## src/rtl/alu_addr_seq.sv

```systemverilog
// Multi-cycle 16-bit effective-address sequencer (base + offset) on the shared 8-bit ALU.
// Optional ALU_SEQ_FORCE_HI_EN: always run the high-byte cycle (fixed 3-cycle timing).
`ifndef ALU_ADD
`define ALU_ADD 3'b000
`endif

module alu_addr_seq #(
  parameter logic [2:0] ADD_OP = `ALU_ADD
) (
  input  logic        clk,
  input  logic        rst_n,
  input  logic        req_valid,
  output logic        req_ready,
  input  logic [15:0] req_base,
  input  logic [7:0]  req_off,
  input  logic        req_signed,
  output logic        resp_valid,
  input  logic        resp_ready,
  output logic [15:0] resp_addr,
  output logic        resp_cross,
  output logic        alu_req,
  input  logic        alu_gnt,
  output logic [7:0]  alu_ai,
  output logic [7:0]  alu_bi,
  output logic        alu_ci,
  output logic [2:0]  alu_op,
  input  logic [7:0]  alu_out,
  input  logic        alu_c
);

`ifdef ALU_SEQ_FORCE_HI_EN
  localparam bit FORCE_HI = 1'b1;
`else
  localparam bit FORCE_HI = 1'b0;
`endif

  typedef enum logic [1:0] {S_IDLE, S_LO, S_HI, S_DONE} state_t;

  state_t      r_state, w_next;
  logic [15:0] r_base;
  logic [7:0]  r_off;
  logic        r_signed;
  logic [7:0]  r_lo;
  logic        r_c;
  logic [15:0] r_addr;
  logic        r_cross;

  logic w_neg, w_fix_lo, w_fix, w_inc, w_dec, w_to_hi;

  // A negative displacement's carry is inverted: no carry means borrow from the high byte.
  assign w_neg    = r_signed & r_off[7];
  assign w_fix_lo = w_neg ? ~alu_c : alu_c;
  assign w_fix    = w_neg ? ~r_c : r_c;
  assign w_inc    = w_fix & ~w_neg;
  assign w_dec    = w_fix & w_neg;
  assign w_to_hi  = w_fix_lo | FORCE_HI;

  assign alu_op     = ADD_OP;
  assign resp_addr  = r_addr;
  assign resp_cross = r_cross;

  always_ff @(posedge clk or negedge rst_n) begin
    if (!rst_n) r_state <= S_IDLE;
    else        r_state <= w_next;
  end

  always_comb begin
    w_next     = r_state;
    req_ready  = 1'b0;
    resp_valid = 1'b0;
    alu_req    = 1'b0;
    alu_ai     = 8'h00;
    alu_bi     = 8'h00;
    alu_ci     = 1'b0;
    case (r_state)
      S_IDLE: begin
        req_ready = 1'b1;
        if (req_valid) w_next = S_LO;
      end
      S_LO: begin
        alu_req = 1'b1;
        alu_ai  = r_base[7:0];
        alu_bi  = r_off;
        if (alu_gnt) w_next = w_to_hi ? S_HI : S_DONE;
      end
      S_HI: begin
        alu_req = 1'b1;
        alu_ai  = r_base[15:8];
        alu_bi  = w_dec ? 8'hFF : 8'h00;
        alu_ci  = w_inc;
        if (alu_gnt) w_next = S_DONE;
      end
      S_DONE: begin
        resp_valid = 1'b1;
        if (resp_ready) w_next = S_IDLE;
      end
      default: w_next = S_IDLE;
    endcase
  end

  always_ff @(posedge clk or negedge rst_n) begin
    if (!rst_n) begin
      r_base   <= 16'h0000;
      r_off    <= 8'h00;
      r_signed <= 1'b0;
      r_lo     <= 8'h00;
      r_c      <= 1'b0;
      r_addr   <= 16'h0000;
      r_cross  <= 1'b0;
    end else begin
      case (r_state)
        S_IDLE: if (req_valid) begin
          r_base   <= req_base;
          r_off    <= req_off;
          r_signed <= req_signed;
        end
        S_LO: if (alu_gnt) begin
          r_lo <= alu_out;
          r_c  <= alu_c;
          if (!w_to_hi) begin
            r_addr  <= {r_base[15:8], alu_out};
            r_cross <= 1'b0;
          end
        end
        S_HI: if (alu_gnt) begin
          // High-byte carry out is dropped: the address wraps within 16 bits.
          r_addr  <= {alu_out, r_lo};
          r_cross <= w_fix;
        end
        default: ;
      endcase
    end
  end

endmodule

```

## config.mk

```make
export PLATFORM = ihp-sg13g2
export DESIGN_NAME = alu_addr_seq
export DESIGN_NICKNAME = d
export VERILOG_FILES = /design/src/rtl/alu_addr_seq.sv
export SDC_FILE = /design/constraint.sdc
export NUM_CORES = 1
export LEC_CHECK = 0
export BUFFER_PORTS_ARGS = -buffer_cell sg13g2_buf_2
export CAP_MARGIN = 0
export CORE_MARGIN = 35
export CORE_UTILIZATION = 49
export CTS_BUF_LIST = sg13g2_buf_8
export CTS_CLUSTER_DIAMETER = 120
export DETAILED_ROUTE_END_ITERATION = 8
export GPL_ROUTABILITY_DRIVEN = 0
export GPL_TIMING_DRIVEN = 1
export HOLD_SLACK_MARGIN = 0.03
export PLACE_DENSITY = 0.82
export SLEW_MARGIN = 20
export SYNTH_ARGS = -nofsm -noshare
export SYNTH_HDL_FRONTEND = slang
export SYNTH_SLANG_ARGS = --single-unit
```

## constraint.sdc

```tcl
create_clock -name clk -period 0.85 [get_ports clk]
set_input_delay 0.085 -clock clk [delete_from_list [all_inputs] [get_ports clk]]
set_output_delay 0.085 -clock clk [all_outputs]
set_load 0.01 [all_outputs]
```

* After elaboration in Yosys (flattened, before gate mapping)
Cells that the tools add are included.
** Cells by class
- Equality and inequality tests :: 8
- Shifts and indexed selects :: 0
- Multipliers :: 0
- $add $sub $neg :: 0
- Divide/modulo/power cells :: 0
- Mux-type cells :: 23
- Bitwise operators :: 6
- Reduce and logical (&&, ||, !) cells :: 7
- Order comparisons :: 0
** Operator list (number)
- $mux W16 :: 3
- $pmux W16 S2 :: 1
- $pmux W8 S2 :: 2
- $mux W1 :: 10
- $ne A2 B2 Y1 const B :: 5
- $mux W2 :: 4
- $mux W8 :: 1
- $pmux W2 S4 :: 1
- $reduce_and A4 Y1 :: 2
- $eq A2 B2 Y1 const B :: 2
- $reduce_and A2 Y1 :: 2
- $and A1 B1 Y1 :: 3
- $not A1 Y1 :: 3
- $eq A2 B1 Y1 const B :: 1
- $logic_not A2 Y1 :: 1
- $pmux W1 S2 :: 1
- $reduce_bool A2 Y1 :: 1
- $reduce_or A2 Y1 :: 1
** Storage, ports and cells
- Memory bits (read-only) :: 0
- RAM bits :: 0
- Output and inout port bits :: 40
- Logic and storage cells :: 52
- Memories kept :: 0
- Bits in latches :: 0
- Register bits :: 53

* Logic depth before layout (Yosys ltp)
Gate-level depths: netlist of the first run.
- Depth in word-level cells :: 5
- Gate-level depth with buffers :: 6
- Depth with buffers taken out :: 4

* Least setup slack after synthesis of the first run
OpenSTA, ideal clock, no wires.
- Path type :: flip-flop to flip-flop
- Start point :: register r_state[1]
- End point :: register r_addr[11], in the netlist resp_addr[11]
- Arrival :: 0.795 ns
- Setup slack :: -0.079 ns
- Path buffers :: 2
- Period minus slack after synthesis :: 0.929 ns
- Cell stages (with the launch flop) :: 7
- Cell sequence :: dfrbpq_1 > nor2b_1 > buf_2 > buf_2 > nand3_1 > o21ai_1 > a221oi_1
** Between the ends
- Cells in the longest elaborated chain, start to end :: 3
** RTL lines
- from (decl) :: RTL line 39 : state_t r_state, w_next;
- from (signal assigned) :: RTL line 64 : else r_state <= w_next;
- $eq A2 B1 Y1 / $eq A2 B2 Y1 (equally long branches) :: RTL line 111 : case (r_state)
- $ne A2 B2 Y1 (no line) / $reduce_bool A2 Y1 (equally long branches)
- $reduce_and A4 Y1 (no line)
- to (signal assigned) :: RTL line 121 : r_addr <= {r_base[15:8], alu_out};
- to (signal assigned) :: RTL line 127 : r_addr <= {alu_out, r_lo};
- to (decl) :: RTL line 45 : logic [15:0] r_addr;
Parallel ways exist; a longest one is shown, timed or not.
A chain may end at the register's enable or synchronous reset.

* Worst setup path in the final report of the first run
- Start point :: register r_state[1]
- End point :: output alu_bi[4]
** Between the ends
- Cells in the longest elaborated chain, start to end :: 2
** RTL lines
- $eq A2 B2 Y1 / $eq A2 B1 Y1 (equally long branches) :: RTL line 75 : case (r_state)
- $pmux W8 S2 (*) :: RTL line 75
- to (decl) :: RTL line 24 : output logic [7:0] alu_bi,
Mark *: on every way between the ends. The rest lies on a longest branch, timed or not.

==> summary.md, run 1 <==
| Metric | Value |
|---|---|
| Status | complete, but fails checks |
| Failing checks | negative setup slack |
| Largest net degree at the start of global routing | 9 |
| First-pass GRT wire length | 16520 um |
| GRT Metal3 Usage | 8.575% |
| Chip Height | 167.0 um |
| Cell variety after synth | 27 |
| Synthesized area per cell | 18.99 sq um |
| Vias in the first global route | 2252 |
| Full die area | 27900 sq um |
| Yosys reg bits | 53 |
| Nets | 413 |
| RSZ-0062 raised after global routing | true |
| Rows | 24 |
| Routed vias/inst | 5.908 |
| Metal2 WL | 6091 um |
| Root Driver | buf_8 |
| Final min period | 1.027 ns |
| H-tree depth | 3 |
| First-pass DRT Iterations | 4 |
| R2R setup slack | -0.17 ns |
| Startpoint class of the critical path | register |
| Hold Slack | 0.1022 ns |
| Cells after DPL | 348 |
| Max-Cap Viols | 0 |
| Reg clk slew, reported paths | 0.03 ns |
| CP endpoint kind | output port |
| Antenna Nets Post-Route | 0 |
| Max VDD drop | 13.46 mV |
| Post-Syn Instances | 243 |
| Metal3 Wirelength | 5017 um |
| Arrival time worst endpoint | 0.94 ns |
| Antenna cells | 0 |
| Routed len/inst | 30.34 um |
| Port Buf Inserts | 75 |
| Routing usage on Metal4 | 0% |
| Pwr dens | 1768 nW/um^2 |
| Initial Utilization | 52.45% |
| DP Area | 5588 sq um |
| Yosys Warn Count | 1 |
| Lkg Pwr | 213.2 nW |
| Gr busiest metal | Metal2 |
| Core ar. | 8796 sq um |
| Final Non-Filler Cells | 379 |
| Post-synth top area cell | dfrbpq_1 |
| Top post-synthesis cells by area | dfrbpq_1 56%, mux2_1 10%, a221oi_1 5.0% |
| Main flop type after synthesis | dfrbpq_1 |
| Hold-critical path depth | 2 |
| R2r endpoint | r_c$_DFFE_PN0P_ |
| Sequential fraction of the synthesis area | 56.28% |
| DRC violations left | 0 |
| CTS Sinks | 53 |
| Die X | 167.0 um |
| Max-slew violations | 0 |
| Post-Route WL | 11500 um |
| GR Util All Layers | 5.396% |
| Starting DRT DRC Count | 101 |
| Hold Path Sink | r_off[6]$_DFFE_PN0P_ |
| Final setup fails | 71 |
| Area grow syn2layout | 36.10% |
| CTS max path bufs | 2 |
| Reg2Reg Depth | 7 |
| CP max FO | 8 |
| Worst-Margin Slew | 0.2179 ns |
| Reg-to-Reg Start | r_state[1]$_DFFE_PN0P_ |
| Design Area, Final | 6280 sq um |
| Layout Skew | 0.001602 ns |
| Max-fanout violation count | 0 |
| Placed wire-length estimate | 8978 um |
| Slew headroom | 91.31% |
| Max Clock Freq | 973.9 MHz |
| Final-report hold violation count | 0 |
| CTS buffer count | 9 |
| Worst skew pair latency | 0.17 ns |
| Metal2 Usage GRT | 13.49% |
| Area of the mapped netlist | 4614 sq um |
| CTS Hold Bufs | 0 |
| CP Data Required Time | 0.76 ns |
| Layout cell share with drive strength beyond 1 | 37.47% |
| Congestion Overflow GR | 0 |
| Final setup margin | -0.1768 ns |
| Crit path kind | reg2out |
| Tap Cells | 0 |
| IO Count | 79 |
| Synth top area share | 56.28% |
| CTS tree | built |
| Initial antenna violation count | 0 |
| Hold path start | req_off[6] |
| Via count | 2239 |
| Tcrit/Tclk final | 120.8% |
| Metal4 Routed Length | 388 um |
| Hold Crit Class | in2reg |
==> metrics by stage <==
| stage | setup slack [ns] | power [mW] | utilization, % | TNS (ns) |
|---|---|---|---|---|
| 2_1_floorplan | -0.05136 | 7.520 | - | -0.5012 |
| 3_3_place_gp | -0.04040 | 8.761 | 63.53 | -0.9548 |
| 3_5_place_dp | -0.1006 | 8.923 | 63.53 | -2.175 |
| 4_1_cts | -0.1767 | 10.80 | 69.41 | -6.160 |
| 5_1_grt | -0.2400 | 11.67 | 71.39 | -12.10 |
| 6_report | -0.1768 | 11.10 | 71.39 | -8.638 |
==> sequential cells by signal, summed over array words and instances, names as in the netlist <==
name and count:
r_off 8, resp_addr 16, r_state 2, r_base 16
r_lo 8, r_signed 1, resp_cross 1, r_c 1
==> layout make-up <==
class	instances	area (sq um)
Sequential cell	53	2604
Fill cell	378	2517
Multi-Input combinational cell	131	1653
Timing Repair Buffer	136	1533
Inverter	40	217.7
Clock buffer	9	212.3
Clock inverter	7	38.10
Tie cell	3	21.77
==> worst max-delay path by stage <==
stage / from / to / cells after the start
after global placement: r_state[1]$_DFFE_PN0P_ / alu_ai[7] / 5
after detailed placement: r_off[7]$_DFFE_PN0P_ / resp_addr[5]$_DFFE_PN0P_ / 6
after CTS: r_signed$_DFFE_PN0P_ / alu_bi[2] / 6
after floorplan: r_off[7]$_DFFE_PN0P_ / resp_addr[10]$_DFFE_PN0P_ / 6
after global routing: r_state[1]$_DFFE_PN0P_ / alu_bi[4] / 6
final: r_state[1]$_DFFE_PN0P_ / alu_bi[4] / 6
==> cells in the final DEF (no fill, tap or decap), drive strengths merged <==
master,instances
nor4,1
a21oi,3
nand3b,8
a21o,8
a22oi,8
nand2b,1
nand2,11
or2,1
nor3,3
and2,2
nor2,4
mux2,26
inv,47
and3,3
buf,145
dfrbpq,53
xor2,2
o21ai,24
a221oi,16
nor2b,2
tielo,3
nand3,8
==> synth_stat cells, types with 4 or more instances <==
master and instances:
a22oi_1 8, nand2_1 8, dfrbpq_1 53, o21ai_1 24, a21o_1 8, buf_4 6
a221oi_1 16, nand3_1 8, inv_1 40, nand3b_1 8, nor2_1 4, buf_1 8
mux2_1 26
==> logic make-up (layout without fill, tap and decap cells) <==
logic type,count (synthesis),count (layout),share of synthesized area (%)
buf+inv,58,192,8.966
simple gates,44,44,9.202
flops,53,53,56.28
compound gates,59,59,14.54
xor+xnor,2,2,0.6292
mux,26,26,10.22
other cells,1,3,0.1573
==> report_power, final <==
part / switching [mW] / total (mW) / internal (mW)
Combinational: 1.78 / 4.09 / 2.31
Clock: 0.620 / 1.43 / 0.805
Sequential: 0.528 / 5.59 / 5.06
Total: 2.93 / 11.1 / 8.18
==> critical path, cell delays in order (launching register included) <==
cell and delay, ns:
dfrbpq_2 0.20, buf_8 0.08, nand2b_1 0.08, nor3_2 0.13
buf_8 0.11, a21o_1 0.07, buf_2 0.09
==> routing by layer <==
metal	vias to the layer above	part of all wire [%]
Metal4	0	3.4
Metal3	69	44
Metal2	1023	53
Metal1	1147	-
Metal5	-	0
==> repair_timing <==
action	4_1_cts	5_1_grt
pin swaps	9	14
hold endpoints to repair	0	0
gates resized for setup	32	18
endpoints found under the setup margin	66	71
setup buffers	10	6
Power figures use the tool's default switching activity.
==> run 2, diff against run 1 <==
- REMOVE_ABC_BUFFERS: default -> 1
==> summary.md, run 2 (synthesis results as in run 1) <==
| Metric | Value |
|---|---|
| Full die area | 27900 sq um |
| CTS max path bufs | 2 |
| Failing checks | negative setup slack |
| Layout Skew | 0.001801 ns |
| Layout cell share with drive strength beyond 1 | 36.29% |
| Nets | 421 |
| Rows | 24 |
| Antenna cells | 0 |
| Final setup fails | 71 |
| Initial antenna violation count | 0 |
| Congestion Overflow GR | 0 |
| Most frequent cells in the layout | 83 x buf_2, 49 x dfrbpq_1, 43 x inv_1 |
| Tap Cells | 0 |
| Pwr dens | 1765 nW/um^2 |
| Worst-Margin Slew | 0.2342 ns |
| Die X | 167.0 um |
| Commonest non-fill, non-tap cell in the layout | buf_2 |
| Placed wire-length estimate | 9087 um |
| DRC violations left | 0 |
| Hold Crit Class | in2reg |
| Via count | 2262 |
| CTS buffer count | 9 |
| Worst skew pair latency | 0.17 ns |
| Final-report hold violation count | 0 |
| Crit path kind | reg2out |
| Antenna Nets Post-Route | 0 |
| First-pass DRT Iterations | 4 |
| Max VDD drop | 17.88 mV |
| CP Data Required Time | 0.76 ns |
| Chip Height | 167.0 um |
| Final setup margin | -0.1888 ns |
| Port Buf Inserts | 75 |
| Vias in the first global route | 2269 |
| CP endpoint kind | output port |
| Max Clock Freq | 962.6 MHz |
| Starting DRT DRC Count | 136 |
| Design Area, Final | 6387 sq um |
| Lkg Pwr | 212.4 nW |
| Routed len/inst | 30.62 um |
| Area grow syn2layout | 38.42% |
| Root Driver | buf_8 |
| GR Util All Layers | 5.344% |
| Arrival time worst endpoint | 0.95 ns |
| Max-slew violations | 0 |
| Largest net degree at the start of global routing | 9 |
| Final min period | 1.039 ns |
| Core ar. | 8796 sq um |
| CP max FO | 4 |
| CTS Sinks | 53 |
| DP Area | 5706 sq um |
| Max-fanout violation count | 0 |
| Max-Cap Viols | 0 |
| Reg clk slew, reported paths | 0.03 ns |
| H-tree depth | 3 |
| RSZ-0062 raised after global routing | true |
| CTS tree | built |
| Initial Utilization | 52.45% |
| Routed vias/inst | 5.906 |
| First-pass GRT wire length | 16710 um |
| Tcrit/Tclk final | 122.2% |
| Post-Route WL | 11730 um |
| CTS Hold Bufs | 0 |
| Startpoint class of the critical path | register |
| IO Count | 79 |
| Slew headroom | 90.66% |
| Worst slack at placement | -0.1414 ns |
| Status | complete, but fails checks |
-- run 2: worst max-delay path, cell delays in order (launching register included) --
cell,delay (ns)
dfrbpq_2,0.20
buf_2,0.10
nor2b_2,0.08
buf_8,0.10
buf_8,0.07
and3_1,0.13
buf_2,0.10
-- run 2: metrics by stage --
step | instances | TNS (ns) | hold WS (ns) | utilization [%] | power (mW)
2_1_floorplan | 227 | -22.90 | 0.1820 | - | 7.172
3_3_place_gp | 362 | -2.122 | 0.2688 | 64.87 | 8.865
3_5_place_dp | 362 | -4.454 | 0.2736 | 64.87 | 9.003
4_1_cts | 379 | -4.945 | 0.09321 | 71.35 | 11.08
5_1_grt | 383 | -11.44 | 0.08750 | 72.61 | 11.81
6_report | 383 | -8.293 | 0.1022 | 72.61 | 11.28
-- run 2: final timing paths --
path                                         from  cells after the start                        to  slack [ns]
min reg2reg                   r_lo[3]$_DFFE_PN0P_                      2       r_lo[3]$_DFFE_PN0P_        0.28
min                                    req_off[2]                      2      r_off[2]$_DFFE_PN0P_        0.10
max in group asynchronous                   rst_n                      2  resp_addr[7]$_DFFE_PN0P_        0.37
max reg2reg                r_state[0]$_DFFE_PN0P_                      7  resp_addr[1]$_DFFE_PN0P_       -0.16
max                        r_state[0]$_DFFE_PN0P_                      6                    alu_ci       -0.19
min in group asynchronous                   rst_n                      1    r_state[0]$_DFFE_PN0P_        0.18
-- run 2: area by class of cell --
type	count	area, sq um
sequential	53	2604
fill	368	2410
timing repair buffer	144	1678
multi-input combinational	131	1637
inverter	40	217.7
clock buffer	9	212.3
tie	3	21.77
clock inverter	3	16.33
-- run 2: what timing repair did --
item,in CTS,in global routing
resized for setup,41,9
setup buffers,6,5
setup endpoints to repair,61,72
pin swaps,23,6
-- run 2: power by group --
part,total (mW),internal (mW),switching [mW]
combinational,4.30,2.46,1.84
clock,1.38,0.790,0.593
sequential,5.60,5.06,0.539
-- run 2: routing by layer --
metal	global-route usage [%]	vias up	wire length [um]
Metal1	-	1164	-
Metal2	12.92	1034	5980
Metal3	8.845	64	5400
Metal4	0	0	347
Metal5	0	-	0
==> run 3, diff against run 2 <==
- PLACE_DENSITY: 0.82 -> 0.9
- clock period: 0.85 -> 0.8 ns (I/O delays scaled with it)
==> summary.md, run 3 (synthesis results as in run 1) <==
| Metric | Value |
|---|---|
| Vias in the first global route | 2356 |
| Full die area | 27900 sq um |
| Final setup margin | -0.2780 ns |
| CP top delay family | buffers and inverters |
| Most frequent cells in the layout | 88 x buf_2, 49 x dfrbpq_1, 43 x inv_1 |
| Pwr Total | 12.35 mW |
| Startpoint class of the critical path | register |
| IO Count | 79 |
| Antenna cells | 0 |
| CP Data Required Time | 0.72 ns |
| H-tree depth | 3 |
| Congestion Overflow GR | 0 |
| Multi-input logic area | 1660 sq um |
| CP max FO | 3 |
| Commonest non-fill, non-tap cell in the layout | buf_2 |
| Reg clk slew, reported paths | 0.04 ns |
| Routed vias/inst | 6.183 |
| GR Util All Layers | 5.648% |
| Rows | 24 |
| Area grow syn2layout | 43.30% |
| Cell Chain, Critical Path | nor2b_2 > buf_2 > buf_8 > buf_8 > and3_1 > buf_2 |
| Initial Utilization | 52.45% |
| Worst path bufs/invs | 4 |
| Port Buf Inserts | 75 |
| Final-report hold violation count | 0 |
| Metal4 Routed Length | 520 um |
| Failing checks | negative setup slack |
| Layout Skew | 0.006706 ns |
| Core ar. | 8796 sq um |
| Routed len/inst | 32.55 um |
| Initial antenna violation count | 0 |
| CTS Hold Bufs | 0 |
| Max-Cap Viols | 0 |
| Final core occ | 75.17% |
| First-pass GRT wire length | 17520 um |
| DRC violations left | 0 |
| Max-slew violations | 0 |
| Worst-Margin Slew | 0.2072 ns |
| Layout cell share with drive strength beyond 1 | 38.32% |
| Status | complete, but fails checks |
| CTS max path bufs | 2 |
| Slew headroom | 91.74% |
| Hold Crit Class | in2reg |
| Crit-path max cell delay | 0.22 ns |
| Pwr dens | 1868 nW/um^2 |
| CP endpoint kind | output port |
| Design Area, Final | 6612 sq um |
| Max Clock Freq | 927.7 MHz |
| Metal3 Wirelength | 5362 um |
| Placed wire-length estimate | 9130 um |
| Root Driver | buf_8 |
| Tcrit/Tclk final | 134.7% |
| Worst path slowest cell | dfrbpq_2 |
| First-pass DRT Iterations | 4 |
| Antenna Nets Post-Route | 0 |
| Starting DRT DRC Count | 169 |
| CTS Sinks | 53 |
| Arrival time worst endpoint | 1.00 ns |
| CTS buffer count | 9 |
| FF+latch area | 2604 sq um |
| RSZ-0062 raised after global routing | true |
| Metal2 WL | 6941 um |
| Post-Route WL | 12820 um |
| Filler cell count | 332 |
| Chip Height | 167.0 um |
| Worst skew pair latency | 0.18 ns |
| Tap Cells | 0 |
| Lkg Pwr | 206.6 nW |
| Nets | 432 |
| Final min period | 1.078 ns |
| Final setup fails | 73 |
| Die X | 167.0 um |
| Crit path kind | reg2out |
| Max-fanout violation count | 0 |
| Max VDD drop | 15.18 mV |
| CTS tree | built |
| DP Area | 5717 sq um |
| Largest net degree at the start of global routing | 9 |
| Via count | 2436 |
run 3: changes by cell type in the layout (fill, tap and decap cells not counted), sizes merged:
cell / previous run / this run
buf: 153 / 164
run 3: power breakdown:
group / switching (mW) / internal, mW / total, mW
Sequential: 0.612 / 5.37 / 5.99
Clock: 0.670 / 0.840 / 1.51
Combinational: 2.10 / 2.75 / 4.85
run 3: cell type report:
cell class | count | area share [%]
Clock inverter | 3 | 0.2470
Clock buffer | 9 | 3.211
Multi-Input combinational cell | 131 | 25.11
Sequential cell | 53 | 39.38
Timing Repair Buffer | 155 | 28.43
Tie cell | 3 | 0.3293
Inverter | 40 | 3.293
run 3: through the flow:
| stage | instances | setup slack [ns] | setup TNS, ns | hold slack [ns] |
|---|---|---|---|---|
| floorplan | 227 | -0.6301 | -26.31 | 0.1770 |
| global placement | 362 | -0.09687 | -4.083 | 0.2711 |
| detailed placement | 362 | -0.1764 | -6.614 | 0.2741 |
| CTS | 385 | -0.2160 | -9.305 | 0.08954 |
| global route | 394 | -0.3399 | -17.14 | 0.08487 |
| finish | 394 | -0.2780 | -14.44 | 0.09735 |
run 3: repair_timing:
item | 4_1_cts | 5_1_grt
gates resized for setup | 45 | 24
pin swaps | 8 | 19
setup buffers | 11 | 15
setup endpoints to repair | 73 | 73
run 3: metal layers:
layer	share of wire (%)	GRT usage, %
Metal2	54	14.69
Metal3	42	8.526
Metal4	4.1	0
Metal5	0	0
run 3: final timing paths:
path / to / from / cells past startpoint / slack [ns]
setup / recovery: alu_ci / r_state[1]$_DFFE_PN0P_ / 6 / -0.28
min in group asynchronous: r_off[2]$_DFFE_PN0P_ / rst_n / 1 / 0.16
setup reg to reg: resp_addr[10]$_DFFE_PN0P_ / r_off[7]$_DFFE_PN0P_ / 6 / -0.27
max in group asynchronous: r_base[7]$_DFFE_PN0P_ / rst_n / 2 / 0.36
hold / removal: r_base[11]$_DFFE_PN0P_ / req_base[11] / 2 / 0.1
hold reg to reg: r_lo[7]$_DFFE_PN0P_ / r_lo[7]$_DFFE_PN0P_ / 2 / 0.29
